<file path="config.mk">
export PLATFORM = ihp-sg13g2
export DESIGN_NAME = seq_det_sched
export DESIGN_NICKNAME = d
export VERILOG_FILES = /design/src/rtl/seq_det_sched.sv
export SDC_FILE = /design/constraint.sdc
export NUM_CORES = 1
export LEC_CHECK = 0
export ABC_AREA = 1
export BUFFER_PORTS_ARGS = -buffer_cell sg13g2_buf_2
export CAP_MARGIN = 0
export CORE_UTILIZATION = 58
export DETAILED_ROUTE_END_ITERATION = 10
export GPL_TIMING_DRIVEN = 0
export HOLD_SLACK_MARGIN = 0.03
export MAX_ROUTING_LAYER = Metal4
export PLACE_DENSITY = 0.95
export SETUP_SLACK_MARGIN = 0.5
export SLEW_MARGIN = 10
export SYNTH_ARGS = -nofsm -noshare
export SYNTH_HDL_FRONTEND = slang
export SYNTH_SLANG_ARGS = --single-unit
</file>
<file path="constraint.sdc">
create_clock -name clk -period 3.35 [get_ports clk]
set_input_delay 0.5025 -clock clk [delete_from_list [all_inputs] [get_ports clk]]
set_output_delay 0.5025 -clock clk [all_outputs]
set_load 0.02 [all_outputs]
</file>
<file path="src/rtl/seq_det_sched.sv">
`default_nettype none
// ============================================================================
// Module   : seq_det_sched
// Brief    : Round-robin scheduler sharing one serial sequence detector among
//            N_REQ requesters. The granted word is shifted MSB-first into the
//            detector and the detector pulses are counted and returned.
// Options  : SEQ_DET_SCHED_PROT_EN - enables the sticky back-to-back pulse
//            checker on err (err tied low otherwise).
// Revision : 1.0 - initial release
// ============================================================================
module seq_det_sched #(
    parameter int N_REQ  = 4,
    parameter int DATA_W = 8,
    parameter int CNT_W  = $clog2(DATA_W + 1)
) (
    input  logic                      clk,
    input  logic                      rst,
    input  logic [N_REQ-1:0]          req,
    input  logic [N_REQ*DATA_W-1:0]   data,
    output logic [N_REQ-1:0]          gnt,
    output logic [N_REQ-1:0]          done,
    output logic [CNT_W-1:0]          cnt,
    output logic                      busy,
    output logic                      det_rst,
    output logic                      det_ip,
    input  logic                      det_op,
    output logic                      err
);

    localparam int IDX_W = (N_REQ > 1) ? $clog2(N_REQ) : 1;

    localparam logic [2:0] S_IDLE  = 3'd0;
    localparam logic [2:0] S_FLUSH = 3'd1;
    localparam logic [2:0] S_SHIFT = 3'd2;
    localparam logic [2:0] S_DRAIN = 3'd3;
    localparam logic [2:0] S_DONE  = 3'd4;

    localparam logic [CNT_W-1:0] C_LAST_BIT  = CNT_W'(DATA_W - 1);
    localparam logic [IDX_W-1:0] C_LAST_INIT = IDX_W'(N_REQ - 1);

    logic [2:0]        r_state;
    logic [2:0]        w_state_nxt;
    logic [IDX_W-1:0]  r_last;
    logic [N_REQ-1:0]  r_gnt;
    logic [DATA_W-1:0] r_sreg;
    logic [CNT_W-1:0]  r_bitcnt;
    logic [CNT_W-1:0]  r_acc;
    logic [CNT_W-1:0]  r_cnt;

    logic              w_found;
    logic [IDX_W-1:0]  w_win;
    int                w_idx;
    logic              w_sample;
    logic [CNT_W-1:0]  w_acc_next;

    // Round-robin search starting one past the last winner
    always_comb begin
        w_found = 1'b0;
        w_win   = '0;
        w_idx   = 0;
        for (int i = 1; i <= N_REQ; i++) begin
            w_idx = (int'(r_last) + i) % N_REQ;
            if (!w_found && req[IDX_W'(w_idx)]) begin
                w_found = 1'b1;
                w_win   = IDX_W'(w_idx);
            end
        end
    end

    // Detector output for bit k lands one cycle later, so the window starts at
    // the second SHIFT cycle and closes after DRAIN.
    assign w_sample   = ((r_state == S_SHIFT) && (r_bitcnt != '0)) || (r_state == S_DRAIN);
    assign w_acc_next = r_acc + {{(CNT_W-1){1'b0}}, det_op};

    // State register
    always_ff @(posedge clk or negedge rst) begin
        if (!rst) begin
            r_state <= S_IDLE;
        end else begin
            r_state <= w_state_nxt;
        end
    end

    // Next-state logic
    always_comb begin
        w_state_nxt = r_state;
        case (r_state)
            S_IDLE:  if (w_found) w_state_nxt = S_FLUSH;
            S_FLUSH: w_state_nxt = S_SHIFT;
            S_SHIFT: if (r_bitcnt == C_LAST_BIT) w_state_nxt = S_DRAIN;
            S_DRAIN: w_state_nxt = S_DONE;
            S_DONE:  w_state_nxt = S_IDLE;
            default: w_state_nxt = S_IDLE;
        endcase
    end

    // Outputs decoded from state; done reuses the grant held through DONE
    always_comb begin
        busy    = (r_state != S_IDLE);
        det_rst = (r_state == S_FLUSH);
        det_ip  = (r_state == S_SHIFT) ? r_sreg[DATA_W-1] : 1'b0;
        done    = (r_state == S_DONE) ? r_gnt : '0;
    end

    // Job datapath: grant/latch, shift, count, publish result
    always_ff @(posedge clk or negedge rst) begin
        if (!rst) begin
            r_last   <= C_LAST_INIT;
            r_gnt    <= '0;
            r_sreg   <= '0;
            r_bitcnt <= '0;
            r_acc    <= '0;
            r_cnt    <= '0;
        end else begin
            case (r_state)
                S_IDLE: begin
                    if (w_found) begin
                        r_last       <= w_win;
                        r_gnt        <= '0;
                        r_gnt[w_win] <= 1'b1;
                        r_sreg       <= data[w_win*DATA_W +: DATA_W];
                    end
                end
                S_FLUSH: begin
                    r_bitcnt <= '0;
                    r_acc    <= '0;
                end
                S_SHIFT: begin
                    r_sreg   <= r_sreg << 1;
                    r_bitcnt <= r_bitcnt + CNT_W'(1);
                    if (w_sample) r_acc <= w_acc_next;
                end
                S_DRAIN: begin
                    r_acc <= w_acc_next;
                    r_cnt <= w_acc_next;
                end
                S_DONE: begin
                    r_gnt <= '0;
                end
                default: ;
            endcase
        end
    end

    assign gnt = r_gnt;
    assign cnt = r_cnt;

`ifdef SEQ_DET_SCHED_PROT_EN
    logic r_prev_op;
    logic r_err;

    // Flag two consecutive sampled detector pulses; sticky until reset
    always_ff @(posedge clk or negedge rst) begin
        if (!rst) begin
            r_prev_op <= 1'b0;
            r_err     <= 1'b0;
        end else begin
            r_prev_op <= w_sample & det_op;
            if (w_sample && det_op && r_prev_op) r_err <= 1'b1;
        end
    end

    assign err = r_err;
`else
    assign err = 1'b0;
`endif

endmodule
`default_nettype wire

</file>
==> out/results.ini, run 1 <==
[run_status]
status = finished clean

[global_route]
grt_pass1_vias = 1909
grt_use_total = 0.119
overflow = 0
antenna_found_initial = 0
grt_first_pass_wirelength_um = 11900
grt_max_degree = 9

[place]
io_buffers = 53
finalWeightedCongestion = 0.692
placed_area_um2 = 4060
hpwl_um = 6030

[drt]
drt_pass1_iterations = 4
drc = 0
ant_nets = 0
highest_layer = Metal4
dr_wl_metal3_um = 3110
drt_iter0_drc = 113
routed_wirelength_um = 7480
wl_per_cell_um = 21.6
wl_metal2_um = 4130
vias = 1975
route.metal4.wl_um = 242
routed_via_density = 5.71

[timing]
whs_ns = 0.296
rsz0062_at_grt = no
fanout_violations = 0
tightest_slew_ns = 0.261
finalCritPeriodShare = 0.594
finalSetupTns_ns = 0
relSlewSlack = 0.896
maxSlewViolCount = 0
final-hold-violation-count = 0
period_needed_ns = 1.99
max_freq_mhz = 502
skew_ns = 0.00568
setup_viol = 0

[yosys]
synth_comb_area_leader = simple AND/OR/NAND/NOR gates
avgSynthCellArea_um2 = 12.9
synth_compound_area_frac = 0.0888
ys_ff_latch = 29
synth-xor-area-share = 0.0166
muxShareOfSynthArea = 0.0156
ys_warn_count = 1
syn_nets = 309
ys_types = 28
synth_area_um2 = 3490
synthCells = 270
synth_ff_type = dfrbpq_1
post_synth_and_or_nand_nor_area_fraction = 0.396
seq_area_frac_synth = 0.407

[clock_network]
post_cts_hold_buffer_count = 0
cts_buffer_depth = 2
htreeDepth = 3
cts.clk_slew.worst_paths_ns = 0.04
cts-root-buf = buf_4
cts_tree = built
cts_sinks = 29
clock_latency_ns = 0.21
postCtsSetupBuffers = 0
cts_buffers = 9
post_cts_resized = 0

[floorplan]
die_h_um = 113
dieArea_um2 = 12700
rows = 20
ioPinCount = 55
n_tap_cell = 0
die_x_um = 113
core_um2 = 5840
initial_core_util = 0.598

[power_and_ir_drop]
leakagePower_uw = 0.126
vdd_drop_max_v = 0.00595
power_density_nw_per_um2 = 463

[flow_run]
maxCapViolCount = 0

[hold_path]
min_to = r_sreg[5]$_DFFE_PN0P_
min_from = r_sreg[5]$_DFFE_PN0P_
whs_path_depth = 2
hp-class = reg -> reg

[worst_setup_path]
rr_worst_depth = 14
endpoint_kind = flop
worstSetupPathType = reg -> reg
rrSetupSlack_ns = 1.36
timing.rr.end = gnt[0]$_DFFE_PN0P_
start_kind = flop
cp_data_arrival_time_ns = 2.08
cp_max_fo = 8
r2r_start = r_last[0]$_DFFE_PN1P_
cp.required_ns = 3.44

[finish]
fin_area_um2 = 4200
final_layout_size_suffix_gt1_frac = 0.260
fin_util = 0.719
nets = 384
antenna_cells = 0
area_growth_pct = 20.2
fill_cells = 302

state kept, by name, indices dropped and copies added (netlist names):
name,count
cnt,4
gnt,4
r_acc,4
r_bitcnt,4
r_last,2
r_sreg,8
r_state,3
cells in the mapped netlist, types with 2 or more instances:
library cell | count | area (µm²)
nor2b_2 | 2 | 25.4
nor3_1 | 4 | 36.3
inv_1 | 25 | 136
nor2_2 | 3 | 32.7
nand2b_2 | 2 | 29.0
a21o_1 | 4 | 50.8
a21oi_1 | 12 | 109
mux2_1 | 3 | 54.4
nor2_1 | 26 | 189
nand2_2 | 14 | 152
nand3_1 | 21 | 191
xnor2_1 | 3 | 43.5
nand2_1 | 75 | 544
dfrbpq_1 | 29 | 1420
inv_2 | 2 | 14.5
o21ai_1 | 15 | 136
buf_1 | 3 | 21.8
nor2b_1 | 17 | 154
worst max-delay path, cell delays in order (launching register included):
cell and delay, ns:
dfrbpq_1 0.22, buf_16 0.09, buf_1 0.23, nand2_1 0.12
nand2_1 0.08, nand2_1 0.07, nor4_1 0.16, inv_1 0.10
nand2_2 0.06, buf_1 0.16, nor2_1 0.10, buf_2 0.10
buf_1 0.15, inv_1 0.15, o21ai_1 0.09
metal layers:
metal | vias to the layer above | GRT usage
Metal1 | 1028 | -
Metal4 | 0 | 0
Metal2 | 897 | 0.235
Metal3 | 50 | 0.120
Metal5 | - | -
how the worst max path moves through the flow:
stage	from	end	slack [ns]	cells past startpoint
detailed placement	req[0]	r_sreg[5]$_DFFE_PN0P_	1.38	15
finish	r_last[0]$_DFFE_PN1P_	gnt[0]$_DFFE_PN0P_	1.36	14
global route	r_last[0]$_DFFE_PN1P_	gnt[0]$_DFFE_PN0P_	1.23	15
global placement	req[1]	r_sreg[6]$_DFFE_PN0P_	1.66	14
CTS	r_last[0]$_DFFE_PN1P_	gnt[0]$_DFFE_PN0P_	1.39	15
floorplan	req[1]	r_sreg[5]$_DFFE_PN0P_	1.92	13
logic make-up after synthesis:
| logic type | Yosys count |
|---|---|
| AND/OR/NAND/NOR | 167 |
| buffers and inverters | 34 |
| flip-flops | 29 |
| other | 1 |
| XOR/XNOR | 4 |
| multiplexers | 3 |
| AO/OA/AOI/OAI | 32 |
layout make-up:
class	count	area [µm²]	share of cell area
plain buffers	6	90.7	0.0216
clock buffers	9	131	0.0311
clock inverters	3	16.3	0.00389
inverters	28	169	0.0402
multi-input cells	206	1810	0.430
flip-flops and latches	29	1420	0.338
tie cells	1	7.26	0.00173
repair buffers	64	561	0.133
metrics by stage:
stage | setup WS, ns | std cells | total power, µW
finish | 1.36 | 346 | 1950
global route | 1.23 | 346 | 2090
CTS | 1.39 | 346 | 1940
detailed placement | 1.38 | 334 | 1750
global placement | 1.66 | 323 | 1680
floorplan | 1.92 | 270 | 1470
power breakdown:
group	switching (µW)	total (µW)	internal (µW)
Sequential	52.7	722	669
Combinational	652	1040	388
Clock	84.8	186	101
Total	790	1950	1160
placed cells by master, fill, tap and decap left out, types with 2 or more instances in the layout:
cell type,netlist,routed
nand2_1,75,75
nand3_1,21,21
a21oi_1,12,12
nor2b_1,17,17
mux2_1,3,3
nand2b_2,2,2
a21o_1,4,4
nor3_1,4,4
inv_2,2,2
dfrbpq_1,29,29
buf_4,1,10
nand2_2,14,14
o21ai_1,15,15
inv_1,25,28
nor2b_2,2,2
nor2_2,3,3
nor2_1,26,26
buf_2,1,54
buf_1,3,14
xnor2_1,3,3
Note: power is estimated with default switching activity, not from simulation.
==> run 2, diff against run 1 <==
Settings changed: CORE_UTILIZATION 58 to 49, PLACE_DENSITY 0.95 to 0.88.
Clock period 3.35 ns to 1.7 ns, I/O delays scaled along.
==> out/results.ini, run 2 (synthesis gave the netlist of run 1 again) <==
[run_status]
status = finished clean  ; unchanged

[worst_setup_path]
crit_path_frequent_cell = buf_1
slowest_stage = dfrbpq_2  ; was buf_1
cp.required_ns = 1.80  ; was 3.44 ns
cp_max_fo = 7  ; was 8
start_kind = flop  ; unchanged
path_cells = buf_16, buf_16, nor2_2, inv_2, nand2_2, buf_1, buf_1, nand4_1, buf_1, nand2_2, nor2b_2, nand2_2, buf_8, buf_1, nor2b_1, nor2_1, nand2_1, nand2_1, nand2_1  ; was buf_16, buf_1, nand2_1, nand2_1, nand2_1, nor4_1, inv_1, nand2_2, buf_1, nor2_1, buf_2, buf_1, inv_1, o21ai_1
endpoint_kind = flop  ; unchanged
cp_data_arrival_time_ns = 1.70  ; was 2.08 ns
crit_buf_inv = 8  ; was 7
cp_top_family = simple AND/OR/NAND/NOR gates  ; was buffers and inverters
rrSetupSlack_ns = 0.1  ; was 1.36 ns
cp_slowest_stage_delay_ns = 0.20  ; was 0.23 ns
worstSetupPathType = reg -> reg  ; unchanged

[clock_network]
cts_buffer_depth = 2  ; unchanged
cts-root-buf = buf_4  ; unchanged
clock_latency_ns = 0.22  ; was 0.21 ns
post_cts_hold_buffer_count = 0  ; unchanged
cts_sinks = 29  ; unchanged
cts_buffers = 9  ; unchanged
htreeDepth = 3  ; unchanged
cts.clk_slew.worst_paths_ns = 0.04  ; about the same
cts_tree = built  ; unchanged

[floorplan]
core_um2 = 6670  ; was 5840 µm²
initial_core_util = 0.524  ; was 0.598
die_x_um = 119  ; was 113 µm
dieArea_um2 = 14300  ; was 12700 µm²
die_h_um = 119  ; was 113 µm
n_tap_cell = 0  ; unchanged
rows = 21  ; was 20
ioPinCount = 55  ; unchanged

[place]
place_ws_ns = -0.220  ; was 1.38 ns
finalWeightedCongestion = 0.710  ; was 0.692
io_buffers = 53  ; unchanged
hpwl_um = 5840  ; was 6030 µm

[global_route]
antenna_found_initial = 0  ; unchanged
grt_max_degree = 9  ; unchanged
grt_pass1_vias = 2140  ; was 1909
overflow = 0  ; unchanged
grt_first_pass_wirelength_um = 13700  ; was 11900 µm
grt_use_total = 0.121  ; was 0.119

[timing]
tightest_slew_ns = 0.287  ; was 0.261 ns
final-hold-violation-count = 0  ; unchanged
fanout_violations = 0  ; unchanged
worst_slack_ns = 0.0985  ; was 1.36 ns
maxSlewViolCount = 0  ; unchanged
period_needed_ns = 1.60  ; was 1.99 ns
max_freq_mhz = 624  ; was 502 MHz
skew_ns = 0.00746  ; was 0.00568 ns
finalCritPeriodShare = 0.942  ; was 0.594
relSlewSlack = 0.886  ; was 0.896
setup_viol = 0  ; unchanged
rsz0062_at_grt = yes  ; was no

[finish]
nets = 439  ; was 384
mostFrequentLayoutCells = buf_2, buf_1, nand2_1  ; was nand2_1, buf_2, dfrbpq_1
antenna_cells = 0  ; unchanged
top_register = r_sreg  ; unchanged
final-seq-area_um2 = 1430  ; was 1420 µm²
final_layout_size_suffix_gt1_frac = 0.402  ; was 0.260
fill_cells = 262  ; was 302
largest_register_ffs = 8  ; unchanged
area_growth_pct = 45.1  ; was 20.2%
multiInputGateArea_um2 = 2000  ; was 1810 µm²

[drt]
drt_iter0_drc = 169  ; was 113
wl_per_cell_um = 26.2  ; was 21.6 µm
routed_via_density = 6.00  ; was 5.71
wl_metal2_um = 5100  ; was 4130 µm
ant_nets = 0  ; unchanged
route.metal4.wl_um = 1360  ; was 242 µm
vias = 2430  ; was 1975
drc = 0  ; unchanged
drt_pass1_iterations = 4  ; unchanged
dr_wl_metal3_um = 4130  ; was 3110 µm
routed_wirelength_um = 10600  ; was 7480 µm

[flow_run]
maxCapViolCount = 0  ; unchanged

[hold_path]
hp-class = in -> reg  ; was reg -> reg

-- run 2: cell count changes in the layout (fill, tap and decap cells not counted), sizes merged --
cell / before / now
buf: 79 / 138
-- run 2: path summary, 6_finish.rpt --
check,start,end,depth (start not counted)
worst max-delay path,r_last[0]$_DFFE_PN1P_,r_sreg[6]$_DFFE_PN0P_,19
worst min-delay path,data[9],r_sreg[1]$_DFFE_PN0P_,5
worst max register to register,r_last[0]$_DFFE_PN1P_,r_sreg[6]$_DFFE_PN0P_,19
worst min register to register,gnt[0]$_DFFE_PN0P_,gnt[0]$_DFFE_PN0P_,2
max in group asynchronous,rst,cnt[1]$_DFFE_PN0P_,4
min in group asynchronous,rst,r_bitcnt[3]$_DFFE_PN0P_,2
-- run 2: cell type report --
class	instances	area share
Inverter	28	0.0429
Tie cell	1	0.00143
Sequential cell	29	0.282
Buffer	6	0.0179
Timing Repair Buffer	119	0.227
Clock inverter	3	0.00322
Clock buffer	13	0.0315
Multi-Input combinational cell	206	0.394
-- run 2: timing repair --
item / 4_1_cts / 5_1_grt
hold endpoints to repair: 0 / 0
setup endpoints to repair: 18 / 23
setup buffers: 27 / 28
pin swaps: 13 / 24
gates resized for setup: 51 / 37
-- run 2: tightest hold or removal path, delay by kind of cell --
kind / cells / cell delay [ns]
simple gates: 4 / 0.17
buf+inv: 1 / 0.06
-- run 2: routing by layer --
layer / track usage / vias to the layer above / share of wire
Metal1: - / 1138 / -
Metal2: 0.229 / 1088 / 0.48
Metal3: 0.124 / 204 / 0.39
Metal4: 0.00932 / 0 / 0.13
Metal5: - / - / 0
-- run 2: metrics by stage --
step                instance area [µm²]   util  hold slack [ns]  TNS (ns)  cells
global placement                   3990  0.598            0.282         0    323
floorplan                          3510      -            0.269         0    270
CTS                                4680  0.701            0.287         0    377
detailed placement                 4070  0.610            0.284     -2.16    334
finish                             5070  0.760            0.294         0    405
global route                       5070  0.760            0.281         0    405
Power of run 2 is not shown: default switching activity piles up to over one toggle a cycle in this logic, so the estimate is an artifact.
==> run 3, diff against run 2 <==
--- a/constraint.sdc
+++ b/constraint.sdc
@@ -3,2 +3,2 @@
 set_output_delay 0.255 -clock clk [all_outputs]
-set_load 0.02 [all_outputs]
+set_load 0.05 [all_outputs]
==> out/results.ini, run 3 (synthesis gave the netlist of run 1 again) <==
[timing]
fanout_violations = 0  ; unchanged
maxSlewViolCount = 0  ; unchanged
whs_ns = 0.217  ; was 0.294 ns
skew_ns = 0.0104  ; was 0.00746 ns
finalCritPeriodShare = 0.964  ; was 0.942
rsz0062_at_grt = yes  ; unchanged
tightest_slew_ns = 0.250  ; was 0.287 ns
relSlewSlack = 0.900  ; was 0.886
final-hold-violation-count = 0  ; unchanged
max_freq_mhz = 610  ; was 624 MHz
period_needed_ns = 1.64  ; was 1.60 ns
setup_viol = 0  ; unchanged

[drt]
dr_wl_metal3_um = 3950  ; was 4130 µm
wl_metal2_um = 4860  ; was 5100 µm
routed_via_density = 5.94  ; was 6.00
drc = 0  ; unchanged
ant_nets = 0  ; unchanged
vias = 2375  ; was 2430
routed_wirelength_um = 9790  ; was 10600 µm
drt_iter0_drc = 202  ; was 169
wl_per_cell_um = 24.5  ; was 26.2 µm
route.metal4.wl_um = 983  ; was 1360 µm
drt_pass1_iterations = 4  ; unchanged

[hold_path]
hp-class = in -> async  ; was in -> reg

[finish]
nets = 434  ; was 439
largest_register_ffs = 8  ; unchanged
fill_cells = 269  ; was 262
top_register = r_sreg  ; unchanged
final_layout_size_suffix_gt1_frac = 0.428  ; was 0.402
final-seq-area_um2 = 1430  ; about the same
fin_area_um2 = 5120  ; was 5070 µm²
antenna_cells = 0  ; unchanged
area_growth_pct = 46.5  ; was 45.1%
multiInputGateArea_um2 = 2030  ; was 2000 µm²
final_common_cell = buf_2
mostFrequentLayoutCells = buf_2, buf_1, nand2_1  ; unchanged

[floorplan]
dieArea_um2 = 14300  ; unchanged
initial_core_util = 0.524  ; unchanged
die_h_um = 119  ; unchanged
die_x_um = 119  ; unchanged
ioPinCount = 55  ; unchanged
rows = 21  ; unchanged
core_um2 = 6670  ; unchanged
n_tap_cell = 0  ; unchanged

[place]
finalWeightedCongestion = 0.671  ; was 0.710
io_buffers = 53  ; unchanged
hpwl_um = 5950  ; was 5840 µm
placed_area_um2 = 4080  ; was 4070 µm²

[global_route]
grt_pass1_vias = 2102  ; was 2140
grt_first_pass_wirelength_um = 13500  ; was 13700 µm
antenna_found_initial = 0  ; unchanged
grt_use_total = 0.118  ; was 0.121
overflow = 0  ; unchanged
grt_max_degree = 9  ; unchanged

[clock_network]
cts_buffer_depth = 2  ; unchanged
cts_tree = built  ; unchanged
clock_latency_ns = 0.22  ; about the same
cts_buffers = 9  ; unchanged
cts.clk_slew.worst_paths_ns = 0.04  ; about the same
htreeDepth = 3  ; unchanged
cts_sinks = 29  ; unchanged
post_cts_hold_buffer_count = 0  ; unchanged
cts-root-buf = buf_4  ; unchanged

[run_status]
status = finished clean  ; unchanged

[worst_setup_path]
worstSetupPathType = reg -> reg  ; unchanged
cp.required_ns = 1.81  ; was 1.80 ns
cp_data_arrival_time_ns = 1.75  ; was 1.70 ns
crit_path_frequent_cell = nand2_2  ; was buf_1
slowest_stage = dfrbpq_2  ; unchanged
start_kind = flop  ; unchanged
cp_max_fo = 8  ; was 7
path_cells = buf_16, buf_16, inv_16, nand2_2, nand2_2, buf_2, nand2_2, nand2_1, nand2_2, nand2_2, a21oi_2, buf_1, nor2_2, buf_1, a21oi_2, nand2_2, nand2_2, nand2_1  ; was buf_16, buf_16, nor2_2, inv_2, nand2_2, buf_1, buf_1, nand4_1, buf_1, nand2_2, nor2b_2, nand2_2, buf_8, buf_1, nor2b_1, nor2_1, nand2_1, nand2_1, nand2_1
cp_slowest_stage_delay_ns = 0.20  ; about the same
endpoint_kind = flop  ; unchanged
crit_buf_inv = 6  ; was 8
cp_top_family = simple AND/OR/NAND/NOR gates  ; unchanged

[flow_run]
maxCapViolCount = 0  ; unchanged

## run 3: area by class of cell
class / instances / area share
tie cells: 1 / 0.00142
repair buffers: 114 / 0.229
clock inverters: 3 / 0.00319
flip-flops and latches: 29 / 0.279
inverters: 28 / 0.0425
clock buffers: 13 / 0.0312
plain buffers: 6 / 0.0181
multi-input cells: 206 / 0.396
## run 3: through the flow
step / TNS (ns) / utilization / setup WS [ns] / std cells
3_5_place_dp: -1.56 / 0.612 / -0.161 / 333
3_3_place_gp: 0 / 0.601 / 0.242 / 323
2_1_floorplan: 0 / - / 0.489 / 270
5_1_grt: -0.204 / 0.768 / -0.0615 / 400
4_1_cts: 0 / 0.707 / 0.249 / 378
6_report: 0 / 0.768 / 0.0611 / 400
## run 3: what timing repair did
item | CTS | global route
endpoints found under the setup margin | 27 | 24
pin swaps | 17 | 22
endpoints found under the hold margin | 0 | 0
setup buffers | 29 | 22
gates resized for setup | 46 | 57
## run 3: routing by layer
metal | vias up | GRT usage | share of wire
Metal5 | - | - | 0
Metal1 | 1133 | - | -
Metal4 | 0 | 0.00266 | 0.10
Metal2 | 1078 | 0.223 | 0.50
Metal3 | 164 | 0.125 | 0.40
## run 3: path summary, 6_finish.rpt
path,end,slack [ns],cells past startpoint,start
setup / recovery,r_sreg[4]$_DFFE_PN0P_,0.06,18,r_last[0]$_DFFE_PN1P_
hold / removal,r_bitcnt[2]$_DFFE_PN0P_,0.22,1,rst
setup reg to reg,r_sreg[4]$_DFFE_PN0P_,0.06,18,r_last[0]$_DFFE_PN1P_
hold reg to reg,cnt[0]$_DFFE_PN0P_,0.30,2,cnt[0]$_DFFE_PN0P_
max in group asynchronous,r_state[2]$_DFFE_PN0P_,0.93,3,rst
min in group clk,cnt[0]$_DFFE_PN0P_,0.30,2,cnt[0]$_DFFE_PN0P_
Power of run 3 is left out for the same reason.
